===== config.mk =====
export PLATFORM = ihp-sg13g2
export DESIGN_NAME = r88_int_seq
export DESIGN_NICKNAME = d
export VERILOG_FILES = /design/src/rtl/r88_pkg.sv /design/src/rtl/r88_edge_sync.sv /design/src/rtl/r88_int_seq.sv
export SDC_FILE = /design/constraint.sdc
export NUM_CORES = 1
export LEC_CHECK = 0
export BUFFER_PORTS_ARGS = -buffer_cell sg13g2_buf_2
export CORE_AREA = 25 25 88 91
export DETAILED_ROUTE_END_ITERATION = 10
export DIE_AREA = 0 0 113 116
export GPL_TIMING_DRIVEN = 0
export PLACE_DENSITY = 0.57
export SLEW_MARGIN = 20
export SYNTH_ARGS = -nofsm -noshare
export SYNTH_HDL_FRONTEND = slang
export SYNTH_SLANG_ARGS = --single-unit
export TNS_END_PERCENT = 100

===== constraint.sdc =====
create_clock -name sysClock -period 0.8 [get_ports sysClock]
set_input_delay 0.16 -clock sysClock [delete_from_list [all_inputs] [get_ports sysClock]]
set_output_delay 0.16 -clock sysClock [all_outputs]
set_load 0.03 [all_outputs]

===== src/rtl/r88_pkg.sv =====
// Shared encodings for the Rocket88 interrupt/reset sequencer: step codes,
// event-select codes and vector base addresses.
package r88_pkg;

  typedef enum logic [2:0] {
    IDLE     = 3'd0,
    PUSH_PCH = 3'd1,
    PUSH_PCL = 3'd2,
    PUSH_F   = 3'd3,
    VEC_LO   = 3'd4,
    VEC_HI   = 3'd5
  } stepState_e;

  typedef enum logic [1:0] {
    EV_RST = 2'd0,
    EV_NMI = 2'd1,
    EV_BRK = 2'd2,
    EV_IRQ = 2'd3
  } evSel_e;

  localparam logic [15:0] VEC_NMI = 16'hFFFA;
  localparam logic [15:0] VEC_RST = 16'hFFFC;
  localparam logic [15:0] VEC_BRK = 16'hFFFE;

  // BRK and IRQ share a vector; the low byte address is always even.
  function automatic logic [15:0] vecBase(input evSel_e ev);
    case (ev)
      EV_RST:  vecBase = VEC_RST;
      EV_NMI:  vecBase = VEC_NMI;
      default: vecBase = VEC_BRK;
    endcase
  endfunction

endpackage


===== src/rtl/r88_edge_sync.sv =====
// Two-flop synchronizer with a rising-edge pulse on the synchronized signal.
// Only compiled when R88_NMI_EN is defined, since only the NMI path uses it.
`ifdef R88_NMI_EN
module r88_edge_sync (
  input  logic sysClock,
  input  logic sysReset_n,
  input  logic syncIn,
  output logic risePulse
);

  logic sync1Reg;
  logic sync2Reg;
  logic histReg;

  always_ff @(posedge sysClock or negedge sysReset_n) begin
    if (!sysReset_n) begin
      sync1Reg <= 1'b0;
      sync2Reg <= 1'b0;
      histReg  <= 1'b0;
    end else begin
      sync1Reg <= syncIn;
      sync2Reg <= sync1Reg;
      histReg  <= sync2Reg;
    end
  end

  assign risePulse = sync2Reg & ~histReg;

endmodule
`endif


===== src/rtl/r88_int_seq.sv =====
// Rocket88 interrupt/reset sequencer: arbitrates reset, NMI, BRK and IRQ and
// drives the push/vector-fetch bus cycles. NMI support is built under R88_NMI_EN.
module r88_int_seq
  import r88_pkg::*;
(
  input  logic        sysClock,
  input  logic        sysReset_n,
  input  logic        nmiReq,
  input  logic        irq,
  input  logic        irqEn,
  input  logic        brkReq,
  input  logic        opBoundary,
  input  logic        memReady,
  output logic        seqActive,
  output logic [2:0]  seqStep,
  output logic        readMem,
  output logic        writeMem,
  output logic [15:0] vecAddr,
  output logic        setBreak,
  output logic        clrIrqEn,
  output logic        seqDone,
  output logic        nmiPending
);

  stepState_e stepReg, stepNext;
  evSel_e     evReg, evNext;
  logic       rstPendReg;
  logic       brkLatchReg;
  logic       nmiPend;
  logic       irqLive;
  logic       startSeq;

  assign irqLive = irq & irqEn;

`ifdef R88_NMI_EN
  logic nmiEdge;
  logic nmiLatchReg;

  r88_edge_sync uNmiSync (
    .sysClock   (sysClock),
    .sysReset_n (sysReset_n),
    .syncIn     (nmiReq),
    .risePulse  (nmiEdge)
  );

  // A fresh edge wins over the clear so an NMI during its own start is kept.
  always_ff @(posedge sysClock or negedge sysReset_n) begin
    if (!sysReset_n) begin
      nmiLatchReg <= 1'b0;
    end else if (nmiEdge) begin
      nmiLatchReg <= 1'b1;
    end else if (startSeq && evNext == EV_NMI) begin
      nmiLatchReg <= 1'b0;
    end
  end

  assign nmiPend = nmiLatchReg;
`else
  logic unusedNmiReq;
  assign unusedNmiReq = nmiReq;
  assign nmiPend      = 1'b0;
`endif

  assign nmiPending = nmiPend;

  always_ff @(posedge sysClock or negedge sysReset_n) begin
    if (!sysReset_n) begin
      stepReg <= IDLE;
      evReg   <= EV_RST;
    end else begin
      stepReg <= stepNext;
      evReg   <= evNext;
    end
  end

  always_ff @(posedge sysClock or negedge sysReset_n) begin
    if (!sysReset_n) begin
      rstPendReg  <= 1'b1;
      brkLatchReg <= 1'b0;
    end else begin
      // Reset-pending always leaves IDLE on the first clock after release.
      if (stepReg == IDLE) begin
        rstPendReg <= 1'b0;
      end
      if (brkReq) begin
        brkLatchReg <= 1'b1;
      end else if (startSeq && evNext == EV_BRK) begin
        brkLatchReg <= 1'b0;
      end
    end
  end

  always_comb begin
    stepNext = stepReg;
    evNext   = evReg;
    startSeq = 1'b0;
    case (stepReg)
      IDLE: begin
        if (rstPendReg) begin
          stepNext = VEC_LO;
          evNext   = EV_RST;
        end else if (opBoundary && (nmiPend || brkLatchReg || irqLive)) begin
          stepNext = PUSH_PCH;
          startSeq = 1'b1;
          if (nmiPend) begin
            evNext = EV_NMI;
          end else if (brkLatchReg) begin
            evNext = EV_BRK;
          end else begin
            evNext = EV_IRQ;
          end
        end
      end
      PUSH_PCH: if (memReady) stepNext = PUSH_PCL;
      PUSH_PCL: if (memReady) stepNext = PUSH_F;
      PUSH_F:   if (memReady) stepNext = VEC_LO;
      VEC_LO:   if (memReady) stepNext = VEC_HI;
      VEC_HI:   if (memReady) stepNext = IDLE;
      default:  stepNext = IDLE;
    endcase
  end

  always_comb begin
    seqActive = (stepReg != IDLE);
    seqStep   = stepReg;
    writeMem  = (stepReg == PUSH_PCH) || (stepReg == PUSH_PCL) || (stepReg == PUSH_F);
    readMem   = (stepReg == VEC_LO) || (stepReg == VEC_HI);
    vecAddr   = 16'h0000;
    if (stepReg == VEC_LO) begin
      vecAddr = vecBase(evReg);
    end else if (stepReg == VEC_HI) begin
      vecAddr = vecBase(evReg) | 16'h0001;
    end
    setBreak = (stepReg == PUSH_F) && (evReg == EV_BRK);
    seqDone  = (stepReg == VEC_HI) && memReady;
    clrIrqEn = seqDone && (evReg != EV_RST);
  end

endmodule


===== ihp-sg13g2_excerpts/config.mk =====
# Some lines of ihp-sg13g2/config.mk
# The design's config.mk overrides what is set with ?=.
export DONT_USE_CELLS += \
sg13g2_lgcp_1 \
sg13g2_sighold \
sg13g2_slgcp_1 \
sg13g2_dfrbp_2
export MIN_ROUTING_LAYER    ?= Metal2
export MAX_ROUTING_LAYER    ?= Metal5

===== ihp-sg13g2_excerpts/tech.lef =====
# Some lines of ihp-sg13g2/lef/sg13g2_tech.lef
LAYER Metal1
  TYPE ROUTING ;
  DIRECTION HORIZONTAL ;
  PITCH 0.42 ;
  WIDTH 0.16 ;
END Metal1
LAYER Metal2
  TYPE ROUTING ;
  DIRECTION VERTICAL ;
  PITCH 0.48 ;
  WIDTH 0.20 ;
END Metal2
LAYER Metal3
  TYPE ROUTING ;
  DIRECTION HORIZONTAL ;
  PITCH 0.42 ;
  WIDTH 0.20 ;
END Metal3
LAYER Metal4
  TYPE ROUTING ;
  DIRECTION VERTICAL ;
  PITCH 0.48 ;
  WIDTH 0.20 ;
END Metal4
LAYER Metal5
  TYPE ROUTING ;
  DIRECTION HORIZONTAL ;
  PITCH 0.42 ;
  WIDTH 0.20 ;
END Metal5
# Some lines of ihp-sg13g2/lef/sg13g2_stdcell.lef
SITE CoreSite
  CLASS CORE ;
  SIZE 0.48 BY 3.78 ;
END CoreSite

===== ihp-sg13g2_excerpts/setRC.tcl =====
# Some lines of ihp-sg13g2/setRC.tcl
# kohm/um and pF/um, for estimates until the routed wires are extracted.
set_layer_rc -layer Metal2 -resistance 2.53519E-03 -capacitance 1.69121E-04
set_layer_rc -layer Metal3 -resistance 1.54329E-03 -capacitance 1.82832E-04
set_layer_rc -layer Metal4 -resistance 6.31424E-04 -capacitance 1.66454E-04
set_layer_rc -layer Metal5 -resistance 6.84051E-04 -capacitance 8.57431E-05
set_wire_rc -signal -resistance 2.07259E-03 -capacitance 1.73072E-04
set_wire_rc -clock -resistance 2.48603E-03 -capacitance 1.44812E-04

===== ihp-sg13g2_excerpts/cells.lib =====
/* Parts of the Liberty data used for synthesis and timing (excerpt, values as in the source). It
   holds, for a selection of cell families, the type with the most instances after synthesis of the
   first run. It also covers part of the worst setup path after layout of the first run. Delay
   tables are given for some arcs of that path. Other cells, attributes and tables are omitted. */
/* ihp-sg13g2/lib/sg13g2_stdcell_typ_1p20V_25C.lib */
library (sg13g2_stdcell_typ_1p20V_25C) {
  delay_model : table_lookup;
  capacitive_load_unit (1,pf);
  leakage_power_unit : "1pW";
  time_unit : "1ns";
  voltage_unit : "1V";
  input_threshold_pct_fall : 50;
  input_threshold_pct_rise : 50;
  nom_temperature : 25;
  nom_voltage : 1.2;
  output_threshold_pct_fall : 50;
  output_threshold_pct_rise : 50;
  slew_lower_threshold_pct_fall : 20;
  slew_lower_threshold_pct_rise : 20;
  slew_upper_threshold_pct_fall : 80;
  slew_upper_threshold_pct_rise : 80;
  operating_conditions (sg13g2_stdcell_typ_1p20V_25C) {
    process : 1;
    temperature : 25;
    voltage : 1.2;
  }
  lu_table_template (TIMING_DELAY_7x7ds1) {
    variable_1 : input_net_transition;
    variable_2 : total_output_net_capacitance;
  }
  cell (sg13g2_buf_1) {
    area : 7.2576;
    cell_leakage_power : 110.317;
    pin (X) {
      direction : "output";
      function : "A";
    }
    pin (A) {
      direction : "input";
      capacitance : 0.00226339;
    }
  }
  cell (sg13g2_buf_2) {
    area : 9.072;
    pin (X) {
      direction : "output";
      function : "A";
      timing () {
        related_pin : "A";
        timing_sense : positive_unate;
        timing_type : combinational;
        cell_rise (TIMING_DELAY_7x7ds1) {
          index_1 ("0.0186, 0.0966, 0.174, 0.3294, 0.6408, 1.263, 2.5074");
          index_2 ("0.001, 0.0468, 0.078, 0.1296, 0.216, 0.36, 0.6");
          values ( \
            "0.0560683, 0.126202, 0.169967, 0.241918, 0.362315, 0.562233, 0.895548", \
            "0.0935084, 0.164723, 0.20844, 0.280341, 0.400506, 0.601202, 0.934418", \
            "0.117733, 0.190429, 0.234213, 0.306203, 0.42641, 0.626761, 0.960431", \
            "0.152792, 0.229717, 0.272788, 0.344359, 0.46425, 0.664215, 0.997503", \
            "0.200937, 0.287749, 0.330368, 0.401223, 0.520785, 0.719891, 1.05289", \
            "0.26609, 0.368462, 0.411913, 0.48229, 0.601108, 0.800279, 1.13212", \
            "0.354724, 0.48041, 0.528316, 0.600564, 0.719995, 0.917843, 1.24889" \
          );
        }
      }
    }
    pin (A) {
      direction : "input";
      capacitance : 0.00261926;
    }
  }
  cell (sg13g2_dfrbpq_1) {
    area : 48.9888;
    cell_leakage_power : 510.516;
    pin (Q) {
      direction : "output";
      function : "IQ";
    }
    pin (CLK) {
      direction : "input";
      capacitance : 0.00276968;
    }
    pin (D) {
      direction : "input";
      capacitance : 0.00141962;
    }
    pin (RESET_B) {
      direction : "input";
      capacitance : 0.00508666;
    }
    ff (IQ,IQN) {
      clear : "RESET_B'";
      clocked_on : "CLK";
      next_state : "D";
    }
  }
  cell (sg13g2_dfrbpq_2) {
    area : 50.8032;
    pin (Q) {
      direction : "output";
      function : "IQ";
      timing () {
        related_pin : "CLK";
        timing_sense : non_unate;
        timing_type : rising_edge;
        cell_fall (TIMING_DELAY_7x7ds1) {
          index_1 ("0.0186, 0.0966, 0.174, 0.3294, 0.6408, 1.263, 2.5074");
          index_2 ("0.001, 0.0468, 0.078, 0.1296, 0.216, 0.36, 0.6");
          values ( \
            "0.166796, 0.229169, 0.264228, 0.321604, 0.417295, 0.576601, 0.841756", \
            "0.204373, 0.266674, 0.301771, 0.359087, 0.454836, 0.614001, 0.879566", \
            "0.229688, 0.291984, 0.327085, 0.384473, 0.480137, 0.639458, 0.904642", \
            "0.266348, 0.328652, 0.363775, 0.42114, 0.516847, 0.676008, 0.941281", \
            "0.317347, 0.379652, 0.414753, 0.472102, 0.567793, 0.727, 0.992259", \
            "0.386113, 0.448498, 0.483598, 0.540978, 0.636648, 0.795895, 1.06114", \
            "0.47277, 0.535037, 0.570129, 0.627507, 0.723248, 0.882508, 1.14765" \
          );
        }
      }
    }
    pin (CLK) {
      direction : "input";
      capacitance : 0.00277906;
    }
    pin (D) {
      direction : "input";
      capacitance : 0.00142328;
    }
    pin (RESET_B) {
      direction : "input";
      capacitance : 0.00513072;
    }
    ff (IQ,IQN) {
      clear : "RESET_B'";
      clocked_on : "CLK";
      next_state : "D";
    }
  }
  cell (sg13g2_inv_1) {
    area : 5.4432;
    cell_leakage_power : 63.0032;
    pin (Y) {
      direction : "output";
      function : "!(A)";
    }
    pin (A) {
      direction : "input";
      capacitance : 0.00286745;
    }
  }
  cell (sg13g2_nand2_1) {
    area : 7.2576;
    cell_leakage_power : 81.2456;
    pin (Y) {
      direction : "output";
      function : "!(A*B)";
    }
    pin (A) {
      direction : "input";
      capacitance : 0.00288593;
    }
    pin (B) {
      direction : "input";
      capacitance : 0.00297812;
    }
  }
}

-- The excerpt's cells in the synthesized netlist of the first run
- cells by type (cell ; number ; area of all instances (sq um)):
    buf_1 ; 14 ; 101.6
    inv_1 ; 8 ; 43.5
    dfrbpq_1 ; 7 ; 342.9
    nand2_1 ; 5 ; 36.3
    types not in the excerpt (17) ; 31 ; 313.8
    all cells ; 65 ; 838.2

-- Slew, load and delay along the final worst setup path of the first run
Extracted parasitics: loads include the wires, and delays are computed at the effective capacitance, not at the whole load.
- kind: flip-flop to output port
- clock arrival at the launching flip-flop: 0.1539 ns
- arcs (cell ; pins ; transitions ; input wire delay (ns) ; input transition (ns) ; load (pF) ; cell delay (ns)):
    dfrbpq_2 ; CLK to Q ; rise to fall ; 0.0000 ; 0.0456 ; 0.0247 ; 0.2119
    inv_4 ; A to Y ; fall to rise ; 0.0004 ; 0.0504 ; 0.0090 ; 0.0294
    nand2_2 ; A to Y ; rise to fall ; 0.0001 ; 0.0222 ; 0.0140 ; 0.0574
    buf_8 ; A to X ; fall to fall ; 0.0002 ; 0.0526 ; 0.0232 ; 0.0870
    inv_8 ; A to Y ; fall to rise ; 0.0003 ; 0.0250 ; 0.0426 ; 0.0329
    buf_2 ; A to X ; rise to rise ; 0.0003 ; 0.0292 ; 0.0225 ; 0.0939
    buf_16 ; A to X ; rise to rise ; 0.0005 ; 0.0557 ; 0.0196 ; 0.0776
    buf_16 ; A to X ; rise to rise ; 0.0003 ; 0.0206 ; 0.0344 ; 0.0634
- arrival: 0.8099 ns
- data required time: 0.6400 ns
- path slack: -0.1699 ns

==> results of run 1 <==
==> state kept, by name (all words and copies together), names as in the netlist <==
| name | cells |
|---|---|
| seqStep | 3 |
| evReg | 2 |
| brkLatchReg | 1 |
| rstPendReg | 1 |
==> worst max-delay path by stage <==
stage	slack (ns)	endpoint	depth (start not counted)
after global routing	-0.24	vecAddr[5]	7
after floorplan	-0.04	vecAddr[10]	3
after global placement	-0.11	vecAddr[9]	4
after CTS	-0.19	clrIrqEn	5
after detailed placement	-0.54	vecAddr[8]	7
final	-0.17	vecAddr[11]	7
==> area by class of cell <==
type / count / area (sq um)
tie cells: 1 / 7.26
fillers: 208 / 1760
clock inverters: 1 / 5.44
multi-input cells: 35 / 390
flip-flops and latches: 7 / 348
repair buffers: 47 / 1030
inverters: 8 / 65.3
clock buffers: 3 / 27.2
plain buffers: 12 / 376
==> through the flow <==
step,setup TNS (ns),cells,utilization [%]
2_1_floorplan,-0.465,65,-
3_3_place_gp,-1.33,96,33.2
3_5_place_dp,-6.45,99,33.8
4_1_cts,-3.60,111,50.0
5_1_grt,-4.77,114,56.2
6_report,-3.16,114,56.2
==> power groups by stage <==
stage,clock network [mW],registers [mW],logic (mW)
after floorplan,0,0.763,0.874
after global placement,0,0.729,1.29
after detailed placement,0,0.716,1.34
after CTS,0.166,0.695,2.21
after global routing,0.191,0.703,2.70
final,0.161,0.691,2.57
==> per-layer routing <==
layer   vias to the layer above  wire length [um]
Metal1                      303                 -
Metal2                      272              1610
Metal3                        4              1630
Metal4                        0                10
Metal5                        -                 0
==> synthesized netlist by cell type <==
cell / instances / area share [%]
and2_1: 2 / 2.2
dfrbpq_1: 7 / 41
tielo: 1 / 0.87
nand4_1: 2 / 2.6
nand2_1: 5 / 4.3
nor2_1: 5 / 4.3
nand3_1: 3 / 3.2
o21ai_1: 3 / 3.2
a221oi_1: 1 / 1.7
a21oi_1: 3 / 3.2
a21o_1: 2 / 3.0
buf_1: 14 / 12
nor3_2: 1 / 1.9
nor4_1: 1 / 1.3
a22oi_1: 2 / 2.6
nor3_1: 1 / 1.1
inv_1: 8 / 5.2
xnor2_1: 1 / 1.7
nand2b_1: 1 / 1.1
nor2b_1: 1 / 1.1
mux2_1: 1 / 2.2
==> what timing repair did <==
| item | CTS | global route |
|---|---|---|
| pin swaps | 2 | 2 |
| hold endpoints to repair | 0 | 0 |
| resized for setup | 60 | 21 |
| setup buffers | 10 | 4 |
| hold buffers | 0 | 0 |
| setup endpoints to repair | 27 | 28 |
==> cells by family after synthesis <==
group                  Yosys count  share of synthesized area (%)
multiplexers                     1                           2.16
other                            1                          0.866
AND/OR/NAND/NOR                 22                           23.2
XOR/XNOR                         1                           1.73
buffers and inverters           22                           17.3
flip-flops                       7                           40.9
AO/OA/AOI/OAI                   11                           13.8
==> reports/qor.csv, run 1 <==
stage;metric;value;unit
synthesis;Mapped Cells;65;
timing;Worst Hold Slack;0.163;ns
timing;Final Hold Viols;0;
synthesis;syn avg cell area;12.9;sq um
cells_and_area;most frequent cells in the layout;buf_8 (22), buf_2 (18), buf_16 (15);
drt;Vias;579;
setup_path;crit path cell chain;inv_4 > nand2_2 > buf_8 > inv_8 > buf_2 > buf_16 > buf_16;
setup_path;worst path required time;0.64;ns
setup_path;Max Fanout on Critical Path;5;
power_and_ir_drop;combinational power share;75.1;%
power_and_ir_drop;Flop pwr share;20.2;%
status;failing checks;setup timing;
synthesis;synthesis-stage register bit count;7;
drt;drt pass-1 iters;4;
drt;Detailed Route WL;3.25;mm
clock_network;total CTS buffers;3;
die;Tap Cells;0;
placed_design;IO buf count;31;
placed_design;gpl congestion;0.576;
drt;drt wl/cell;28.5;um
die;die area;13100;sq um
power_and_ir_drop;NetSw;1.16;mW
clock_network;Clock Sink Count;7;
timing;Slew Viols, Final;0;
cells_and_area;cell area after layout;2250;sq um
timing;worst slew pin tran;0.134;ns
cells_and_area;Nets;123;
die;row cnt;17;
timing;f_max;1030;MHz
power_and_ir_drop;Pwr Total;3.43;mW
setup_path;WP buf/inv;6;
setup_path;CP delay by family, top;buffers and inverters;
status;outcome;complete, but fails checks;
die;core area;4010;sq um
grt;first-pass GRT wire length;4.62;mm
cells_and_area;diodes inserted;0;
clock_network;Worst-Skew Late Latency;0.15;ns
timing;unrepaired setup endpoints after global routing;yes;
setup_path;crit-path max cell delay;0.21;ns
drt;DRC errors left;0;
power_and_ir_drop;Leak;150;nW
setup_path;Crit-path slowest cell;dfrbpq_2;
synthesis;Synth Cell Area;838;sq um
synthesis;register area share after synthesis;40.9;%
grt;vias in the first global route;631;
clock_network;CTS tree;built;
drt;antenna-violating nets left;0;
grt;largest net degree at the start of global routing;9;
setup_path;crit path DAT;0.81;ns
die;I/O pins;34;
die;Die X;113;um
placed_design;dpl ws;-0.538;ns
clock_network;Worst-path clk slew;0.05;ns
grt;total track usage;3.35;%
grt;Metal2 usage;7.52;%
timing;Setup Skew;0.000983;ns
clock_network;clock root cell;buf_2;
placed_design;hpwl dp;2.13;mm
power_and_ir_drop;pwr dens;1520;nW/um^2
cells_and_area;Layout area overhead;169;%
drt;initial detailed-routing violation count;25;
power_and_ir_drop;internal power;2.27;mW
synthesis;Yosys cell types;21;
grt;GR peak layer;Metal2;
min_path;worst hold start;brkReq;
clock_network;Max H-tree Level;1;
grt;grt total ovfl;0;
setup_path;RR Startpoint;seqStep[2];
cells_and_area;layout cell share with drive strength beyond 1;65.8;%
timing;Max transition margin;94.7;%
setup_path;r2r worst-path depth;5;
setup_path;flop2flop setup slack;-0.10;ns
setup_path;CP dominant cell by count;buf_16;
timing;max-fanout violation count;0;
setup_path;critical path class;register to output port;
run;Max Cap Viol;0;
die;initial cell density of the core;20.9;%
timing;Tmin final;0.970;ns
power_and_ir_drop;VDD IR max;6600;uV
setup_path;Critical Path Source;seqStep[1];
min_path;Worst Hold Path EP;brkLatchReg;
setup_path;crit start category;register;
cells_and_area;commonest non-fill, non-tap cell in the layout;buf_8;
timing;Final Worst Setup Slack;-0.170;ns
die;Die Span Y;116;um
synthesis;synthesized net count;73;
power_and_ir_drop;Switching Share;33.7;%
grt;grt Metal3 use;5.99;%
drt;average vias per placed instance;5.08;
clock_network;maximum root-to-sink buffer count;2;
grt;global-route Metal4 utilization;0;%
min_path;hold path depth;2;
grt;initial antenna violation count;0;
setup_path;Critical Path End Type;output port;
timing;Tcrit/Tclk final;121;%
timing;final setup violating endpoints;26;
min_path;HP Class;input pin to register;
power_and_ir_drop;clock network power share;4.7;%
placed_design;area post-placement;1350;sq um
synthesis;Synth Warn #;1;
setup_path;Reg-to-Reg End;evReg[0];
(Power assumes the default switching activity.)
==> run 2: changes to the inputs <==
==> constraint.sdc (replaced) <==
create_clock -name sysClock -period 0.85 [get_ports sysClock]
set_input_delay 0.17 -clock sysClock [delete_from_list [all_inputs] [get_ports sysClock]]
set_output_delay 0.17 -clock sysClock [all_outputs]
set_load 0.03 [all_outputs]
==> run 2 against run 1 <==
Effect of this change: the run still ends with setup timing unresolved; design area up 5.2%; critical endpoint is now vecAddr[1]; clock power is 6% lower; critical path depth decreased by 2; setup slack improved by 0.031 ns; worst hold slack better by 0.020 ns; flip-flop and latch count is the same; first-iteration DRC count up 4.0%; global-route usage is 0.19 points lower; sequential power down 6.7%; count of clock-buffer cells in the layout stayed put; register-to-register slack improved by 0.11 ns; die area did not move.
==> reports/qor.csv, run 2 (synthesized netlist as in run 1, its figures left out) <==
stage;metric;value;unit;change
status;outcome;complete, but fails checks;;
status;failing checks;setup timing;;
placed_design;IO buf count;31;;unchanged
cells_and_area;layout cell share with drive strength beyond 1;60.2;%;-5.6 points
setup_path;Reg-to-Reg End;evReg[0];;
cells_and_area;Layout Cells excl Fill;113;;-0.88%
min_path;worst hold start;brkReq;;
setup_path;crit path DAT;0.82;ns;about the same
placed_design;hpwl dp;2.10;mm;-1.4%
placed_design;area post-placement;1200;sq um;-11%
timing;worst slew pin tran;0.138;ns;+0.00455 ns
cells_and_area;Layout area overhead;183;%;
drt;drt wl/cell;29.4;um;+2.9%
die;row cnt;17;;unchanged
cells_and_area;commonest non-fill, non-tap cell in the layout;buf_16;;
setup_path;critical path class;register to output port;;
placed_design;gpl congestion;0.580;;+0.75%
drt;antenna-violating nets left;0;;unchanged
clock_network;CTS tree;built;;
die;core area;4010;sq um;unchanged
timing;Tmin final;0.989;ns;
timing;final setup violating endpoints;22;;-15%
clock_network;Worst-Skew Late Latency;0.15;ns;about the same
grt;vias in the first global route;580;;-8.1%
setup_path;worst path required time;0.68;ns;+0.04 ns
min_path;Worst Hold Path EP;brkLatchReg;;
timing;Final Hold Viols;0;;unchanged
die;Die X;113;um;unchanged
clock_network;clock root cell;buf_2;;
grt;total track usage;3.16;%;-0.19 points
cells_and_area;cell area after layout;2370;sq um;+5.2%
cells_and_area;most frequent cells in the layout;buf_16 (24), buf_2 (17), buf_8 (10);;
timing;Final Worst Setup Slack;-0.139;ns;+0.0310 ns
drt;average vias per placed instance;5.22;;+2.8%
cells_and_area;diodes inserted;0;;unchanged
timing;Worst Hold Slack;0.182;ns;+0.0196 ns
power_and_ir_drop;Pwr Total;3.36;mW;-2.1%
power_and_ir_drop;Switching Share;33.0;%;-0.74 points
setup_path;crit start category;register;;
min_path;HP Class;input pin to register;;
grt;initial antenna violation count;0;;unchanged
grt;first-pass GRT wire length;4.31;mm;-6.7%
timing;Setup Skew;0.00225;ns;+0.00126 ns
clock_network;Max H-tree Level;1;;unchanged
min_path;hold path depth;2;;unchanged
placed_design;Cell Count Post-Placement;99;;unchanged
drt;DRC errors left;0;;unchanged
die;I/O pins;34;;unchanged
power_and_ir_drop;VDD IR max;6000;uV;-9.0%
clock_network;maximum root-to-sink buffer count;2;;unchanged
die;Tap Cells;0;;unchanged
setup_path;flop2flop setup slack;0.01;ns;+0.11 ns
clock_network;Worst-path clk slew;0.05;ns;about the same
drt;Vias;590;;+1.9%
clock_network;total CTS buffers;3;;unchanged
timing;Tcrit/Tclk final;116;%;
power_and_ir_drop;NetSw;1.11;mW;-4.2%
power_and_ir_drop;Flop pwr share;19.2;%;-1.0 points
run;Max Cap Viol;0;;unchanged
grt;largest net degree at the start of global routing;9;;unchanged
grt;grt total ovfl;0;;unchanged
setup_path;Critical Path End Type;output port;;
cells_and_area;Fillers;187;;-10%
power_and_ir_drop;pwr dens;1420;nW/um^2;-6.9%
power_and_ir_drop;Leak;150;nW;+0.28%
power_and_ir_drop;internal power;2.25;mW;-0.97%
power_and_ir_drop;combinational power share;76.3;%;+1.2 points
cells_and_area;area of the multi-input gates;377;sq um;-3.3%
cells_and_area;Nets;122;;-0.81%
power_and_ir_drop;clock network power share;4.5;%;-0.2 points
drt;initial detailed-routing violation count;26;;+4.0%
setup_path;Max Fanout on Critical Path;5;;unchanged
placed_design;dpl ws;-0.229;ns;+0.308 ns
drt;drt pass-1 iters;3;;-1
die;Die Span Y;116;um;unchanged
cells_and_area;register area;348;sq um;unchanged
clock_network;Clock Sink Count;7;;unchanged
cells_and_area;max FFs per register;3;;unchanged
timing;max-fanout violation count;0;;unchanged
timing;unrepaired setup endpoints after global routing;yes;;
timing;Slew Viols, Final;0;;unchanged
die;initial cell density of the core;20.9;%;unchanged
setup_path;r2r worst-path depth;5;;unchanged
timing;Max transition margin;94.5;%;-0.18 points
drt;Detailed Route WL;3.32;mm;+2.0%
setup_path;RR Startpoint;seqStep[1];;
timing;f_max;1010;MHz;
clock_network;hold_buf cts;0;;unchanged
die;die area;13100;sq um;unchanged
==> run 2: cell types whose count changed in the layout (fill, tap and decap cells not counted), moves of 3 or more <==
cell,previous run,this run
buf_8,22,10
buf_16,15,24
buf_1,4,7
nor2_1,2,5
nor2_2,3,0
==> run 2: routing by layer <==
layer | track usage [%] | vias up | wire (um)
Metal1 | - | 302 | -
Metal2 | 6.68 | 284 | 1580
Metal5 | 0 | - | 0
Metal3 | 5.99 | 4 | 1730
Metal4 | 0 | 0 | 6
==> run 2: repair_timing <==
item	CTS	global route
pin swaps	6	2
setup buffers	10	0
resized for setup	60	31
endpoints found under the setup margin	24	28
cloned	0	0
==> run 2: worst max path at each step <==
stage	startpoint	to	slack, ns	cells after the start
CTS	seqStep[2]	clrIrqEn	-0.11	5
global placement	seqStep[1]	vecAddr[12]	-0.02	5
detailed placement	seqStep[2]	vecAddr[8]	-0.23	6
finish	seqStep[2]	vecAddr[1]	-0.14	5
global route	seqStep[2]	vecAddr[15]	-0.19	6
floorplan	seqStep[1]	vecAddr[10]	-0.02	4
==> run 2: power by group through the flow <==
stage / registers (mW) / clock network (mW) / logic, mW
2_1_floorplan: 0.703 / 0 / 0.645
6_report: 0.645 / 0.151 / 2.56
3_5_place_dp: 0.656 / 0 / 1.08
5_1_grt: 0.657 / 0.171 / 2.68
3_3_place_gp: 0.669 / 0 / 1.04
4_1_cts: 0.634 / 0.150 / 1.90
==> run 2: critical path, cell delays in order (launching register included) <==
cell      delay, ns
dfrbpq_2       0.20
buf_8          0.07
nand2_2        0.07
buf_8          0.10
nor2_1         0.08
buf_2          0.14
==> run 2: cell type report <==
class | count | share of cell area (%)
Buffer | 14 | 22.4
Clock buffer | 3 | 1.15
Clock inverter | 1 | 0.230
Inverter | 8 | 2.45
Multi-Input combinational cell | 35 | 15.9
Sequential cell | 7 | 14.7
Tie cell | 1 | 0.306
Timing Repair Buffer | 44 | 42.8
==> run 2: stage by stage <==
step           TNS [ns]  utilization, %
5_1_grt           -3.79            59.1
6_report          -2.36            59.1
2_1_floorplan   -0.0338               -
3_3_place_gp     -0.187            29.4
3_5_place_dp      -3.08            30.0
4_1_cts           -2.08            46.4
==> run 3: changes to the inputs <==
--- a/config.mk
+++ b/config.mk
@@ -11,6 +11,7 @@
 export DIE_AREA = 0 0 113 116
 export GPL_TIMING_DRIVEN = 0
 export PLACE_DENSITY = 0.57
+export SETUP_SLACK_MARGIN = 0.15
 export SLEW_MARGIN = 20
 export SYNTH_ARGS = -nofsm -noshare
 export SYNTH_HDL_FRONTEND = slang
==> run 3 against run 2 <==
Effect of this change: the flow still finishes with violations (setup timing); first-iteration DRC count grew 27%; clock power is essentially flat; count of clock-buffer cells in the layout is the same; cell count is the same; critical endpoint is now setBreak; critical path depth shrank 1; non-clock buffer count is the same; largest cell class unchanged; via count shrank 0.68%; setup slack gained 0.0060 ns; sequential share of layout area grew 0.70 points; fmax grew 0.61%; utilization shrank 2.7 points; combinational power shrank 4%.
==> reports/qor.csv, run 3 (synthesized netlist as in run 1, its figures left out) <==
stage;metric;value;unit;change
placed_design;area post-placement;1340;sq um;+11%
timing;Tcrit/Tclk final;116;%;-0.70 points
clock_network;CTS tree;built;;
timing;Setup Skew;0.00246;ns;+0.000214 ns
drt;Detailed Route WL;2.94;mm;-11%
timing;Slew Viols, Final;0;;unchanged
grt;grt total ovfl;0;;unchanged
die;row cnt;17;;unchanged
drt;drt wl/cell;26.0;um;-11%
grt;first-pass GRT wire length;4.42;mm;+2.5%
min_path;HP Class;input pin to register;;
placed_design;hpwl dp;2.12;mm;+0.96%
drt;Vias;586;;-0.68%
setup_path;Critical Path End Type;output port;;
run;Max Cap Viol;0;;unchanged
setup_path;crit-path max cell delay;0.21;ns;about the same
setup_path;Critical Path Source;seqStep[1];;
timing;worst slew pin tran;0.130;ns;-0.00807 ns
timing;Tmin final;0.983;ns;-0.00596 ns
clock_network;clock root cell;buf_2;;
cells_and_area;max FFs per register;3;;unchanged
clock_network;Worst-Skew Late Latency;0.15;ns;about the same
setup_path;RR Startpoint;seqStep[1];;
setup_path;r2r worst-path depth;5;;unchanged
drt;average vias per placed instance;5.19;;-0.68%
timing;Max transition margin;94.8;%;+0.32 points
setup_path;Reg-to-Reg End;evReg[0];;
status;outcome;complete, but fails checks;;
die;I/O pins;34;;unchanged
power_and_ir_drop;pwr dens;1440;nW/um^2;+1.9%
cells_and_area;layout cell share with drive strength beyond 1;66.4;%;+6.2 points
grt;largest net degree at the start of global routing;9;;unchanged
setup_path;crit path DAT;0.81;ns;about the same
cells_and_area;Layout area overhead;170;%;
setup_path;worst path required time;0.68;ns;about the same
power_and_ir_drop;VDD IR max;16900;uV;+180%
grt;total track usage;3.20;%;+0.039 points
timing;final setup violating endpoints;24;;+9.1%
placed_design;IO buf count;31;;unchanged
grt;vias in the first global route;647;;+12%
setup_path;flop2flop setup slack;-0.05;ns;-0.06 ns
die;Die Span Y;116;um;unchanged
setup_path;Max Fanout on Critical Path;6;;+1
setup_path;crit path cell chain;buf_2 > nand2_1 > nor4_2 > buf_2;;
setup_path;critical path class;register to output port;;
drt;DRC errors left;0;;unchanged
timing;Final Hold Viols;0;;unchanged
timing;Final Worst Setup Slack;-0.133;ns;+0.00596 ns
die;die area;13100;sq um;unchanged
cells_and_area;cell area after layout;2260;sq um;-4.5%
clock_network;maximum root-to-sink buffer count;2;;unchanged
drt;initial detailed-routing violation count;33;;+27%
placed_design;Cell Count Post-Placement;99;;unchanged
timing;max-fanout violation count;0;;unchanged
grt;initial antenna violation count;0;;unchanged
clock_network;Worst-path clk slew;0.05;ns;about the same
cells_and_area;commonest non-fill, non-tap cell in the layout;buf_8;;
setup_path;Crit-path slowest cell;dfrbpq_2;;
drt;drt pass-1 iters;4;;+1
power_and_ir_drop;Leak;150;nW;about the same
die;initial cell density of the core;20.9;%;unchanged
setup_path;crit start category;register;;
cells_and_area;Nets;122;;unchanged
drt;antenna-violating nets left;0;;unchanged
clock_network;total CTS buffers;3;;unchanged
timing;f_max;1020;MHz;+0.61%
clock_network;Clock Sink Count;7;;unchanged
cells_and_area;diodes inserted;0;;unchanged
die;Die X;113;um;unchanged
setup_path;end of the critical path;setBreak;;
placed_design;gpl congestion;0.567;;-2.2%
timing;unrepaired setup endpoints after global routing;yes;;
cells_and_area;fin util;56.4;%;-2.7 points
power_and_ir_drop;Pwr Total;3.27;mW;-2.7%
die;Tap Cells;0;;unchanged
die;core area;4010;sq um;unchanged
cells_and_area;most frequent cells in the layout;buf_8 (19), buf_16 (16), buf_2 (14);;
setup_path;CP dominant cell by count;buf_2;;
status;failing checks;setup timing;;
clock_network;hold_buf cts;0;;unchanged
clock_network;Max H-tree Level;1;;unchanged
cells_and_area;Layout Cells excl Fill;113;;unchanged
run 3: repair_timing:
| item | CTS | global route |
|---|---|---|
| setup buffers | 7 | 3 |
| endpoints found under the setup margin | 31 | 30 |
| pin swaps | 3 | 3 |
| hold endpoints to repair | 0 | 0 |
| gates resized for setup | 66 | 18 |
run 3: layer usage:
| layer | GRT usage (%) | wire length (um) | share of wire [%] | vias to the layer above |
|---|---|---|---|---|
| Metal1 | - | - | - | 302 |
| Metal5 | 0 | 0 | 0 | - |
| Metal2 | 6.47 | 1300 | 44 | 278 |
| Metal4 | 0 | 34 | 1.2 | 0 |
| Metal3 | 6.30 | 1600 | 55 | 6 |
run 3: area by class of cell:
type | instances | area [sq um]
repair buffers | 44 | 982
inverters | 8 | 65.3
clock buffers | 3 | 27.2
tie cells | 1 | 7.26
multi-input cells | 35 | 397
clock inverters | 1 | 5.44
flip-flops and latches | 7 | 348
plain buffers | 14 | 430
fillers | 206 | 1750
run 3: where the power goes:
part	switching (mW)	internal [mW]
Combinational	0.923	1.55
Sequential	0.0780	0.569
Clock	0.0772	0.0732
Total	1.08	2.19
run 3: worst min path at each step:
stage,start,endpoint,slack (ns),cells past startpoint
after floorplan,sysReset_n,brkLatchReg,0.27,0
after global placement,seqStep[2],seqStep[1],0.33,1
after detailed placement,brkReq,brkLatchReg,0.33,2
after CTS,brkReq,brkLatchReg,0.17,2
after global routing,brkReq,brkLatchReg,0.17,2
final,brkReq,brkLatchReg,0.18,2
run 3: worst max-delay path: cells and delay by family, from the launching register on:
kind / cells / cell delay (ns)
and+or+nand+nor: 2 / 0.18
DFF: 1 / 0.21
buffers and inverters: 2 / 0.28
run 3: per-stage QoR:
stage / hold WS [ns] / setup WS [ns] / setup TNS (ns)
5_1_grt: 0.166 / -0.188 / -3.53
6_report: 0.177 / -0.133 / -1.99
3_5_place_dp: 0.334 / -0.244 / -3.22
2_1_floorplan: 0.267 / 0.00504 / 0
3_3_place_gp: 0.327 / -0.0508 / -0.593
4_1_cts: 0.173 / -0.139 / -2.03
